## src/rtl/sim_ctrl_pkg.sv

```systemverilog
// Shared definitions for the simulator run-control / register-dump sequencer.
package sim_ctrl_pkg;

   typedef enum logic [2:0] {
      ST_IDLE  = 3'd0,
      ST_RUN   = 3'd1,
      ST_DRAIN = 3'd2,
      ST_RD    = 3'd3,
      ST_OUT   = 3'd4,
      ST_DONE  = 3'd5
   } state_t;

   localparam logic [1:0] HALT_NONE   = 2'b00;
   localparam logic [1:0] HALT_BUDGET = 2'b01;
   localparam logic [1:0] HALT_REQ    = 2'b10;
   localparam logic [1:0] HALT_BOTH   = 2'b11;

   function automatic logic [1:0] halt_code(input logic budget_hit, input logic halt_req);
      return {halt_req, budget_hit};
   endfunction

endpackage

```

## src/rtl/sim_dump_seq.sv

```systemverilog
// Register-dump index walker and valid/ready output register.
module sim_dump_seq
   import sim_ctrl_pkg::*;
#(
   parameter int DATA_W  = 32,
   parameter int REG_CNT = 32,
   parameter int ADDR_W  = 5
)(
   input  logic              clk_i,
   input  logic              rst_i,
   input  logic              clr_i,
   input  logic              cap_i,
   input  logic              out_i,
   input  logic              ready_i,
   input  logic [DATA_W-1:0] rdata_i,
   output logic [ADDR_W-1:0] raddr_o,
   output logic [ADDR_W-1:0] idx_o,
   output logic [DATA_W-1:0] data_o,
   output logic              last_o,
   output logic              valid_o,
   output logic              accept_o
);

   localparam logic [ADDR_W-1:0] LAST_IDX = ADDR_W'(REG_CNT - 1);
   localparam logic [ADDR_W-1:0] IDX_ONE  = ADDR_W'(1);

   logic [ADDR_W-1:0] idx;
   logic [DATA_W-1:0] data;
   logic              at_last;
   logic              advance;

   assign at_last  = (idx == LAST_IDX);
   assign accept_o = out_i && ready_i;
   assign advance  = accept_o && !at_last;

   // Present the upcoming index during the accept cycle so a registered
   // register file has the next entry ready by the end of RD.
   assign raddr_o  = advance ? idx + IDX_ONE : idx;
   assign idx_o    = idx;
   assign data_o   = data;
   assign last_o   = out_i && at_last;
   assign valid_o  = out_i;

   always_ff @(posedge clk_i) begin
      if (rst_i) begin
         idx  <= '0;
         data <= '0;
      end else begin
         if (clr_i)
            idx <= '0;
         else if (advance)
            idx <= idx + IDX_ONE;
         if (clr_i)
            data <= '0;
         else if (cap_i)
            data <= rdata_i;
      end
   end

endmodule

```

## src/rtl/sim_run_dump_ctrl.sv

```systemverilog
// Run-control FSM: bounded RUN, pipeline DRAIN, then register-file dump.
module sim_run_dump_ctrl
   import sim_ctrl_pkg::*;
#(
   parameter int DATA_W     = 32,
   parameter int REG_CNT    = 32,
   parameter int ADDR_W     = 5,
   parameter int CYC_W      = 16,
   parameter int MAX_CYCLES = 100,
   parameter int DRAIN_CYC  = 4,
   parameter int RF_RD_LAT  = 1
)(
   input  logic              clk_i,
   input  logic              rst_i,
   input  logic              start_i,
   input  logic [CYC_W-1:0]  max_cycles_i,
   input  logic              halt_req_i,
   output logic              cpu_en_o,
   output logic              fetch_stall_o,
   output logic [ADDR_W-1:0] rf_raddr_o,
   input  logic [DATA_W-1:0] rf_rdata_i,
   output logic              dump_valid_o,
   input  logic              dump_ready_i,
   output logic [ADDR_W-1:0] dump_idx_o,
   output logic [DATA_W-1:0] dump_data_o,
   output logic              dump_last_o,
   output logic [CYC_W-1:0]  cycle_cnt_o,
   output logic [1:0]        halt_reason_o,
   output logic              busy_o,
   output logic              done_o
);

   localparam int               DRN_W      = (DRAIN_CYC > 1) ? $clog2(DRAIN_CYC) : 1;
   localparam logic [DRN_W-1:0] DRAIN_LAST = DRN_W'(DRAIN_CYC - 1);
   localparam logic [DRN_W-1:0] DRN_ONE    = DRN_W'(1);
   localparam logic [CYC_W-1:0] DEF_BUDGET = CYC_W'(MAX_CYCLES);
   localparam logic [CYC_W-1:0] CYC_ONE    = CYC_W'(1);
   localparam state_t           RD_ENTRY   = (RF_RD_LAT == 0) ? ST_OUT : ST_RD;
   localparam state_t           RUN_EXIT   = (DRAIN_CYC == 0) ? RD_ENTRY : ST_DRAIN;

   state_t            state, nxt;
   logic [CYC_W-1:0]  budget;
   logic [CYC_W-1:0]  cyc;
   logic [1:0]        reason;
   logic [DRN_W-1:0]  drn;
   logic              start_ok, budget_hit, stop, drain_end, accept, cap;

   assign start_ok   = start_i && (state == ST_IDLE || state == ST_DONE);
   assign budget_hit = (cyc + CYC_ONE) == budget;
   assign stop       = (state == ST_RUN) && (budget_hit || halt_req_i);
   assign drain_end  = (state == ST_DRAIN) && (drn == DRAIN_LAST);
   // Capture whenever OUT is entered fresh; a stalled OUT keeps its entry.
   assign cap        = (nxt == ST_OUT) && (state != ST_OUT || accept);

   always_comb begin
      nxt = state;
      case (state)
         ST_IDLE, ST_DONE: if (start_i)   nxt = ST_RUN;
         ST_RUN:           if (stop)      nxt = RUN_EXIT;
         ST_DRAIN:         if (drain_end) nxt = RD_ENTRY;
         ST_RD:                           nxt = ST_OUT;
         ST_OUT:           if (accept)    nxt = dump_last_o ? ST_DONE : RD_ENTRY;
         default:                         nxt = ST_IDLE;
      endcase
   end

   always_ff @(posedge clk_i) begin
      if (rst_i) begin
         state  <= ST_IDLE;
         budget <= '0;
         cyc    <= '0;
         reason <= HALT_NONE;
         drn    <= '0;
      end else begin
         state <= nxt;
         if (start_ok) begin
            budget <= (max_cycles_i == '0) ? DEF_BUDGET : max_cycles_i;
            cyc    <= '0;
            reason <= HALT_NONE;
         end else if (state == ST_RUN) begin
            cyc <= cyc + CYC_ONE;
            if (stop)
               reason <= halt_code(budget_hit, halt_req_i);
         end
         drn <= (state == ST_DRAIN) ? drn + DRN_ONE : '0;
      end
   end

   sim_dump_seq #(
      .DATA_W  (DATA_W),
      .REG_CNT (REG_CNT),
      .ADDR_W  (ADDR_W)
   ) u_dump (
      .clk_i    (clk_i),
      .rst_i    (rst_i),
      .clr_i    (start_ok),
      .cap_i    (cap),
      .out_i    (state == ST_OUT),
      .ready_i  (dump_ready_i),
      .rdata_i  (rf_rdata_i),
      .raddr_o  (rf_raddr_o),
      .idx_o    (dump_idx_o),
      .data_o   (dump_data_o),
      .last_o   (dump_last_o),
      .valid_o  (dump_valid_o),
      .accept_o (accept)
   );

   assign cpu_en_o      = (state == ST_RUN) || (state == ST_DRAIN);
   assign fetch_stall_o = (state == ST_DRAIN);
   assign cycle_cnt_o   = cyc;
   assign halt_reason_o = reason;
   assign busy_o        = (state != ST_IDLE) && (state != ST_DONE);
   assign done_o        = (state == ST_DONE);

endmodule

```

## config.mk

```make
export PLATFORM = ihp-sg13g2
export DESIGN_NAME = sim_run_dump_ctrl
export DESIGN_NICKNAME = d
export VERILOG_FILES = /design/src/rtl/sim_ctrl_pkg.sv /design/src/rtl/sim_dump_seq.sv /design/src/rtl/sim_run_dump_ctrl.sv
export SDC_FILE = /design/constraint.sdc
export NUM_CORES = 1
export LEC_CHECK = 0
export ABC_CLOCK_PERIOD_IN_PS = 3300
export BUFFER_PORTS_ARGS = -buffer_cell sg13g2_buf_1
export CORE_MARGIN = 25
export CORE_UTILIZATION = 35
export DETAILED_ROUTE_END_ITERATION = 10
export SYNTH_ARGS = -nofsm -noshare
export SYNTH_HDL_FRONTEND = slang
export SYNTH_SLANG_ARGS = --single-unit
export TNS_END_PERCENT = 100
```

## constraint.sdc

```tcl
create_clock -name clk_i -period 3.3 [get_ports clk_i]
set_input_delay 0.66 -clock clk_i [delete_from_list [all_inputs] [get_ports clk_i]]
set_output_delay 0.66 -clock clk_i [all_outputs]
set_load 0.05 [all_outputs]
```

==> results of run 1 <==
==> cells in the final DEF, fill, tap and decap left out, drive strengths merged, types with 11 or more instances in the layout <==
| cell | count |
|---|---|
| nand2 | 109 |
| buf | 165 |
| tiehi | 76 |
| a21oi | 49 |
| xnor2 | 23 |
| nor2 | 29 |
| and2 | 11 |
| dfrbpq | 76 |
| nand3 | 11 |
| inv | 19 |
==> final timing paths <==
| path | startpoint | endpoint | slack [ns] | cells past startpoint |
|---|---|---|---|---|
| worst max-delay path | dump_ready_i | rf_raddr_o[3] | 1.14 | 5 |
| worst min-delay path | drn[0] | drn[0] | 0.29 | 1 |
| worst max register to register | state[0] | u_dump.data_o[22] | 1.58 | 9 |
| worst min register to register | drn[0] | drn[0] | 0.29 | 1 |
==> sequential cells by signal (all words and copies together), names as in the netlist <==
register and flops:
u_dump.data_o 32, budget 16, cycle_cnt_o 16, u_dump.idx_o 5, state 3, drn 2
halt_reason_o 2
==> where the power goes <==
group,switching (W),total [W],internal [W]
clock,0.000300,0.00103,0.000728
sequential,0.0000188,0.00131,0.00129
combinational,0.000137,0.000210,0.0000730
total,0.000456,0.00255,0.00209
==> cells by family after synthesis <==
group                     share of synthesized area, %
other                                           0.0973
muxes                                             1.75
AOI/OAI and AO/OA                                 9.43
buffers and inverters                             6.66
DFF                                               49.9
xor gates and xnor gates                          6.42
and+or+nand+nor                                   25.7
==> critical path, delay by kind of cell <==
family	cells	cell delay (ns)
and+or+nand+nor	2	0.35
buffers and inverters	2	0.28
muxes	1	0.21
==> layer usage <==
metal   part of all wire, %  wire (um)  vias to the layer above
Metal1                    -          -                     1937
Metal2                   56       9220                     1617
Metal3                   42       6910                       64
Metal4                  2.4        397                        0
Metal5                    0          0                        -
==> metrics by stage <==
stage	util (%)	hold WS, ns	instances	cell area, um2	setup WS, ns
2_1_floorplan	-	0.261	536	8010	1.35
3_3_place_gp	41.5	0.274	650	8660	1.16
3_5_place_dp	41.5	0.278	650	8660	1.13
4_1_cts	45.2	0.288	671	9430	1.14
5_1_grt	45.2	0.306	671	9430	1.05
6_report	45.2	0.287	671	9430	1.14
==> layout make-up <==
type                            instances  area share, %
Tie cell                               76           5.85
Clock buffer                           17           7.94
Clock inverter                          4          0.231
Timing Repair Buffer                  148           11.4
Sequential cell                        76           39.5
Multi-Input combinational cell        335           34.3
Inverter                               15          0.865
==> results_dict.tcl, run 1 <==
set metrics [dict create \
    die-area_um2 38400 \
    taps 0 \
    drt_iter0_markers 235 \
    cts_resized 0 \
    grt_overflow 0 \
    period_needed_ns 2.16 \
    cts.path.max_buffers 2 \
    ys_top_cells_by_count "nand2_1 (108), dfrbpq_1 (76), a21oi_1 (49), nor2_1 (28), xnor2_1 (23)" \
    synth_ff_type "dfrbpq_1" \
    post-route-period-util_pct 65.4 \
    globalRoute.busiestLayer "Metal2" \
    seq_area_frac_synth_pct 49.9 \
    place_congestion 0.577 \
    violations "max-fanout violations" \
    endpoint_kind "output port" \
    multi_input_area_um2 3230 \
    cp.arrival_ns 1.50 \
    wl_per_cell_um 24.6 \
    clkLatencyLatePin_ns 0.29 \
    vias_per_cell 5.39 \
    grt.metal2_usage_pct 15.4 \
    die_x_um 196 \
    drv_cap 0 \
    ys_types 36 \
    cts_tree "done" \
    die_h_um 196 \
    rows 38 \
    seqCellArea_um2 3720 \
    start_util_pct 35.7 \
    grt_pass1_wl_um 25800 \
    io_buffer_count 118 \
    path_class "input pin to output port" \
    diodes 0 \
    htreeDepth 4 \
    firstDrtPassIters 4 \
    tightestPinTransition_ns 0.292 \
    fmax_mhz 463 \
    metal4_usage_pct 0.0800 \
    ys_seq_elements 76 \
    coreArea_um2 20900 \
    grt_antenna_before_repair 0 \
    drtAntennaViolNets 0 \
    peakVddDrop_mv 2.90 \
    fillers 1287 \
    grt_util_metal3_pct 8.82 \
    finalHoldViolCount 0 \
    cts_root_buf "buf_8" \
    netlist_area_um2 7460 \
    hpwl_um 13800 \
    setup-violations-final 0 \
    drt-total-wl_um 16500 \
    ios 119 \
    fin_skew_ns 0.00516 \
    yosysMostFrequentCell "nand2_1" \
    clkTransAtPathRegs_ns 0.03 \
    cp_slowest_cell "mux2_1" \
    drc 0 \
    synth_top_area_share_pct 49.9 \
    leakage_nw 755 \
    rsz0062_at_grt "false" \
    first_global_vias 3773 \
    syn_avg_cell_area_um2 16.2 \
    layout-drive-gt1-share_pct 3.87 \
    cp.required_ns 2.64 \
    grt_util_all_layers_pct 5.90 \
    hold_class "register to register" \
    status "finished with violations" \
    grt_max_degree 17 \
    syn2layout_area_growth_pct 26.5 \
    drv_fanout 1 \
    numCtsBuffers 17 \
    path_cells "buf_1 -> nand3b_1 -> nor3_1 -> mux2_1 -> buf_1" \
    relSlewSlack_pct 88.4 \
    crit_top_cell "buf_1" \
    cts_hold_buf 0 \
    max_stage_delay_ns 0.21 \
    ys_top_cells_by_area "dfrbpq_1 (50%), nand2_1 (11%), a21oi_1 (6.0%), xnor2_1 (4.5%), nor2_1 (2.7%)" \
    critPathLaunchType "input pin" \
    cts_setup_buffers 0 \
    power.total_w 0.00255 \
    maxSlewViolCount 0 \
    powerDensity_nw_per_um2 270 \
    setup_tns_ns 0 \
    fin_nets 722 \
    cts.sinks 76 \
    synthCells 461 \
    synth_top_area_cell "dfrbpq_1" \
    crit_fanout 4 \
    dr_total_vias 3618 \
    yosysWarnings 1 \
]
Note: power is estimated with default switching activity, not from simulation.
==> inputs of run 2 (changes only) <==
ABC_AREA = 1   (was unset)
ABC_CLOCK_PERIOD_IN_PS = 2130   (was 3300)
clock period = 2.13 ns   (was 3.3 ns; I/O delays follow)
==> run 2 against run 1 <==
The flow still finishes with violations (max-fanout violations). Worst setup slack lost 0.96 ns. Global-route usage hardly changed. Combinational power grew 93%. Flip-flop and latch count unchanged. Sequential share of layout area increased by 1.4 points. Clock power increased by 54%. Critical endpoint is now halt_reason_o[1]. Largest cell class unchanged.
==> results_dict.tcl, run 2 <==
set metrics [dict create \
    layout_commonest_cell "buf_1" \
    leakage_nw 643 \
    whs_ns 0.276 \
    maxSlewViolCount 0 \
    htreeDepth 4 \
    r2r_cells 12 \
    hpwl_um 13100 \
    power.total_w 0.00408 \
    layout-drive-gt1-share_pct 4.29 \
    ys_types 21 \
    cp_slowest_cell "dfrbpq_1" \
    syn2layout_area_growth_pct 33.4 \
    grt_pass1_wl_um 23800 \
    firstDrtPassIters 4 \
    die_x_um 190 \
    pre_cts_slack_ns 0.115 \
    die_h_um 190 \
    ios 119 \
    crit_fanout 6 \
    synth_top_area_cell "dfrbpq_1" \
    drv_cap 0 \
    ys_top_cells_by_count "nand2_1 (117), dfrbpq_1 (76), a21oi_1 (69), inv_1 (47), nor2_1 (27)" \
    numCtsBuffers 17 \
    synthCells 449 \
    yosysMostFrequentCell "nand2_1" \
    drt-total-wl_um 15500 \
    diodes 0 \
    final.setup.worst_slack_ns 0.183 \
    start_util_pct 36.1 \
    fin_nets 727 \
    setup_tns_ns 0 \
    violations "max-fanout violations" \
    tightestPinTransition_ns 0.257 \
    clkLatencyLatePin_ns 0.29 \
    path_class "register to register" \
    multi_input_area_um2 2730 \
    yosysWarnings 1 \
    place_congestion 0.573 \
    metal4_usage_pct 0 \
    setup-violations-final 0 \
    ys_seq_elements 76 \
    largest_reg_flops 32 \
    taps 0 \
    rows 36 \
    path_buf_inv 1 \
    path_cells "nand3_1 -> nor3_2 -> nand4_1 -> buf_2 -> nor3_2 -> nand4_1 -> xnor2_1 -> xnor2_1 -> nor2_2 -> nand4_1 -> nand2_1 -> a21oi_1" \
    relSlewSlack_pct 89.7 \
    peakVddDrop_mv 9.17 \
    cts_root_buf "buf_8" \
    powerDensity_nw_per_um2 447 \
    grt_antenna_before_repair 0 \
    globalRoute.busiestLayer "Metal2" \
    grt.metal2_usage_pct 15.2 \
    seqCellArea_um2 3720 \
    cts_tree "done" \
    cts.sinks 76 \
    netlist_area_um2 6840 \
    syn_avg_cell_area_um2 15.2 \
    seq_area_frac_synth_pct 54.5 \
    io_buffer_count 118 \
    clkTransAtPathRegs_ns 0.03 \
    finalHoldViolCount 0 \
    fin_util_pct 48.1 \
    grt_max_degree 17 \
    grt_util_metal3_pct 9.09 \
    layout_common_cells "buf_1 (144), nand2_1 (117), dfrbpq_1 (76), tiehi (76), a21oi_1 (69)" \
    synth_top_area_share_pct 54.5 \
    grt_overflow 0 \
    hold_path_depth 1 \
    fmax_mhz 514 \
    grt_util_all_layers_pct 5.92 \
    endpoint_kind "register" \
    drv_fanout 1 \
    ys_top_cells_by_area "dfrbpq_1 (54%), nand2_1 (12%), a21oi_1 (9.2%), inv_1 (3.7%), xnor2_1 (3.6%)" \
    r2r_end "halt_reason_o[1]" \
    rsz0062_at_grt "false" \
    synth_ff_type "dfrbpq_1" \
    drt_iter0_markers 186 \
    rrSetupSlack_ns 0.18 \
    coreArea_um2 18900 \
    fillers 1192 \
    whs_endpoint "drn[0]" \
    drtAntennaViolNets 0 \
    die-area_um2 36000 \
    dr_total_vias 3460 \
    min_from "drn[0]" \
    drc 0 \
    fin_skew_ns 0.00416 \
    first_global_vias 3546 \
    max_stage_delay_ns 0.25 \
    period_needed_ns 1.95 \
    vias_per_cell 5.12 \
    status "finished with violations" \
    cp.required_ns 2.30 \
    cts.path.max_buffers 2 \
    hold_class "register to register" \
    critPathLaunchType "register" \
    cp.arrival_ns 2.11 \
    post-route-period-util_pct 91.4 \
    critical_path.top_delay_family "simple AND/OR/NAND/NOR gates" \
    reg2reg_from "cycle_cnt_o[1]" \
    wl_per_cell_um 22.9 \
    crit_top_cell "nand4_1" \
]
-- run 2: changes by cell type after synthesis, moves of 7 or more --
cell / previous run / this run
xor2_1: 10 / 2
nand2_1: 108 / 117
and2_1: 11 / 2
buf_4: 7 / 0
buf_8: 7 / 0
inv_1: 15 / 47
a21oi_1: 49 / 69
o21ai_1: 4 / 26
-- run 2: area by class of cell --
| cell class | count | share of cell area [%] |
|---|---|---|
| tie | 76 | 6.05 |
| clock buffer | 17 | 8.22 |
| timing repair buffer | 148 | 11.9 |
| inverter | 47 | 2.81 |
| multi-input combinational | 308 | 30.0 |
| sequential | 76 | 40.8 |
| clock inverter | 4 | 0.239 |
-- run 2: metrics by stage --
step	std cells	cell area (um2)
floorplan	524	7380
global route	676	9120
CTS	671	9070
detailed placement	650	8300
global placement	650	8300
finish	676	9120
-- run 2: per-layer routing --
| layer | wire length (um) | vias to the layer above |
|---|---|---|
| Metal5 | 0 | - |
| Metal1 | - | 1908 |
| Metal4 | 89 | 0 |
| Metal2 | 8670 | 1523 |
| Metal3 | 6730 | 29 |
-- run 2: worst max-delay path by stage --
stage / slack [ns] / from / to / cells after the start
final: 0.18 / cycle_cnt_o[1] / halt_reason_o[1] / 12
after floorplan: 0.03 / state[2] / rf_raddr_o[1] / 8
after CTS: 0.09 / cycle_cnt_o[1] / halt_reason_o[1] / 11
after global routing: 0.02 / cycle_cnt_o[1] / halt_reason_o[1] / 14
after global placement: 0.23 / cycle_cnt_o[1] / halt_reason_o[1] / 11
after detailed placement: 0.12 / cycle_cnt_o[1] / halt_reason_o[1] / 11
-- run 2: power breakdown --
group	total (W)	internal [W]	switching [W]
combinational	0.000405	0.000114	0.000290
clock	0.00159	0.00113	0.000458
sequential	0.00209	0.00204	0.0000435
total	0.00408	0.00329	0.000792
-- run 2: cells by family (layout without fill, tap and decap cells) --
kind of cell           after synthesis  count (layout)  share of synthesized area, %
AO/OA/AOI/OAI                      100             100                          13.6
XOR/XNOR                            19              19                          4.03
buffers and inverters               64             216                          5.55
flip-flops                          76              76                          54.5
other                                1              76                         0.106
AND/OR/NAND/NOR                    189             189                          22.2
-- run 2: what timing repair did --
| action | CTS | global route |
|---|---|---|
| endpoints found under the setup margin | 0 | 4 |
| setup buffers | 0 | 5 |
| hold buffers | 0 | 0 |
| resized for setup | 0 | 2 |
| hold endpoints to repair | 0 | 0 |
==> inputs of run 3 (changes only) <==
CORE_ASPECT_RATIO = 1.25   (was unset)
==> run 3 against run 2 <==
The flow still finishes with violations (max-fanout violations). Sequential share of layout area barely moved. Non-clock buffer count did not move. Critical path depth rose by 1. Via count rose by 2.4%. Global-route usage rose by 0.19 points. First-iteration DRC count fell by 12%. Clock-buffer cell count did not move. Sequential power barely moved. Wire length rose by 3.3%. Maximum frequency rose by 0.41%. Utilization rose by 0.40 points. Largest cell class unchanged. Highest routed layer unchanged.
==> results_dict.tcl, run 3 (synthesized netlist as in run 2, its figures left out) <==
set metrics [dict create \
    status "finished with violations" \
    violations "max-fanout violations" \
    die-area_um2 36100 \
    die_x_um 175 \
    cp.depth 13 \
    grt_antenna_before_repair 0 \
    drt_iter0_markers 163 \
    critPathLaunchType "register" \
    htreeDepth 4 \
    cp_slowest_cell "dfrbpq_1" \
    dr_total_vias 3544 \
    syn2layout_area_growth_pct 33.4 \
    tightestPinTransition_ns 0.259 \
    largest_reg_flops 32 \
    relSlewSlack_pct 89.7 \
    path_buf_inv 1 \
    die_h_um 206 \
    place_congestion 0.541 \
    fin_util_pct 48.5 \
    hpwl_um 13300 \
    grt_overflow 0 \
    diodes 0 \
    drv_cap 0 \
    maxSlewViolCount 0 \
    hold_class "register to register" \
    drtAntennaViolNets 0 \
    layout-drive-gt1-share_pct 4.14 \
    path_class "register to register" \
    critical_path.top_delay_family "simple AND/OR/NAND/NOR gates" \
    ios 119 \
    grt_pass1_wl_um 24500 \
    period_needed_ns 1.94 \
    layout_common_cells "buf_1 (146), nand2_1 (116), dfrbpq_1 (76), tiehi (76), a21oi_1 (69)" \
    rsz0062_at_grt "false" \
    numCtsBuffers 17 \
    io_buffer_count 118 \
    setup_tns_ns 0 \
    leakage_nw 642 \
    clkLatencyLatePin_ns 0.30 \
    grt_max_degree 17 \
    drc 0 \
    drv_fanout 1 \
    cts.sinks 76 \
    max_stage_delay_ns 0.24 \
    taps 0 \
    peakVddDrop_mv 10.2 \
    path_cells "nand3_1 -> nor3_2 -> nand4_1 -> nor3_2 -> buf_1 -> xnor2_1 -> xnor2_1 -> nor2_1 -> nand3_1 -> nor2_2 -> nand4_1 -> nand2_1 -> a21oi_1" \
    drt-total-wl_um 16000 \
    cp.required_ns 2.31 \
    cts_root_buf "buf_8" \
    vias_per_cell 5.24 \
    fin_skew_ns 0.0147 \
    coreArea_um2 18800 \
    wl_per_cell_um 23.7 \
    cp.arrival_ns 2.12 \
    setup-violations-final 0 \
    hold_path_depth 1 \
    start_util_pct 36.4 \
    clkTransAtPathRegs_ns 0.03 \
    grt_util_all_layers_pct 6.11 \
    post-route-period-util_pct 91.0 \
    layout_commonest_cell "buf_1" \
    crit_fanout 6 \
    fin_nets 727 \
    first_global_vias 3627 \
    fmax_mhz 516 \
    cts_hold_buf 0 \
    finalHoldViolCount 0 \
    firstDrtPassIters 4 \
    rows 40 \
    r2r_cells 13 \
    cts.path.max_buffers 2 \
    endpoint_kind "register" \
    cts_tree "done" \
    powerDensity_nw_per_um2 449 \
]
[run 3: cell types whose count changed in the layout (fill, tap and decap cells not counted)]
cell     delta
nand2_1     -1
buf_4       +1
buf_2       -3
buf_1       +2
nand2_2     +1
[run 3: report_power, final]
part / switching (W) / internal (W)
logic: 0.000292 / 0.000114
clock network: 0.000471 / 0.00113
registers: 0.0000436 / 0.00204
[run 3: per-layer routing]
metal	routed length [um]	up-vias	GRT usage (%)
Metal1	-	1907	-
Metal2	8700	1572	16.0
Metal3	6840	65	9.17
Metal4	463	0	0.112
Metal5	0	-	0
[run 3: worst paths after layout]
check | from | to | slack (ns)
worst max-delay path | cycle_cnt_o[1] | halt_reason_o[1] | 0.19
worst min-delay path | drn[0] | drn[0] | 0.27
worst max register to register | cycle_cnt_o[1] | halt_reason_o[1] | 0.19
worst min register to register | drn[0] | drn[0] | 0.27
[run 3: per-stage QoR]
stage                     worst slack [ns]  hold slack (ns)  power [W]  cells  area [um2]
after floorplan                     0.0336            0.245    0.00238    524        7380
after global placement               0.212            0.255    0.00250    650        8300
after detailed placement             0.140            0.262    0.00251    650        8300
after CTS                           0.0616            0.270    0.00413    671        9070
after global routing                0.0456            0.258    0.00423    676        9120
final                                0.191            0.266    0.00409    676        9120
[run 3: cell type report]
type	count	area, um2
repair buffers	148	1080
inverters	47	256
clock buffers	17	749
clock inverters	4	21.8
fillers	1138	9670
tie cells	76	552
multi-input cells	308	2740
flip-flops and latches	76	3720
[run 3: timing repair]
item                                   in CTS  in global routing
setup endpoints to repair                   0                  6
setup buffers                               0                  5
endpoints found under the hold margin       0                  0
gates resized for setup                     0                  3
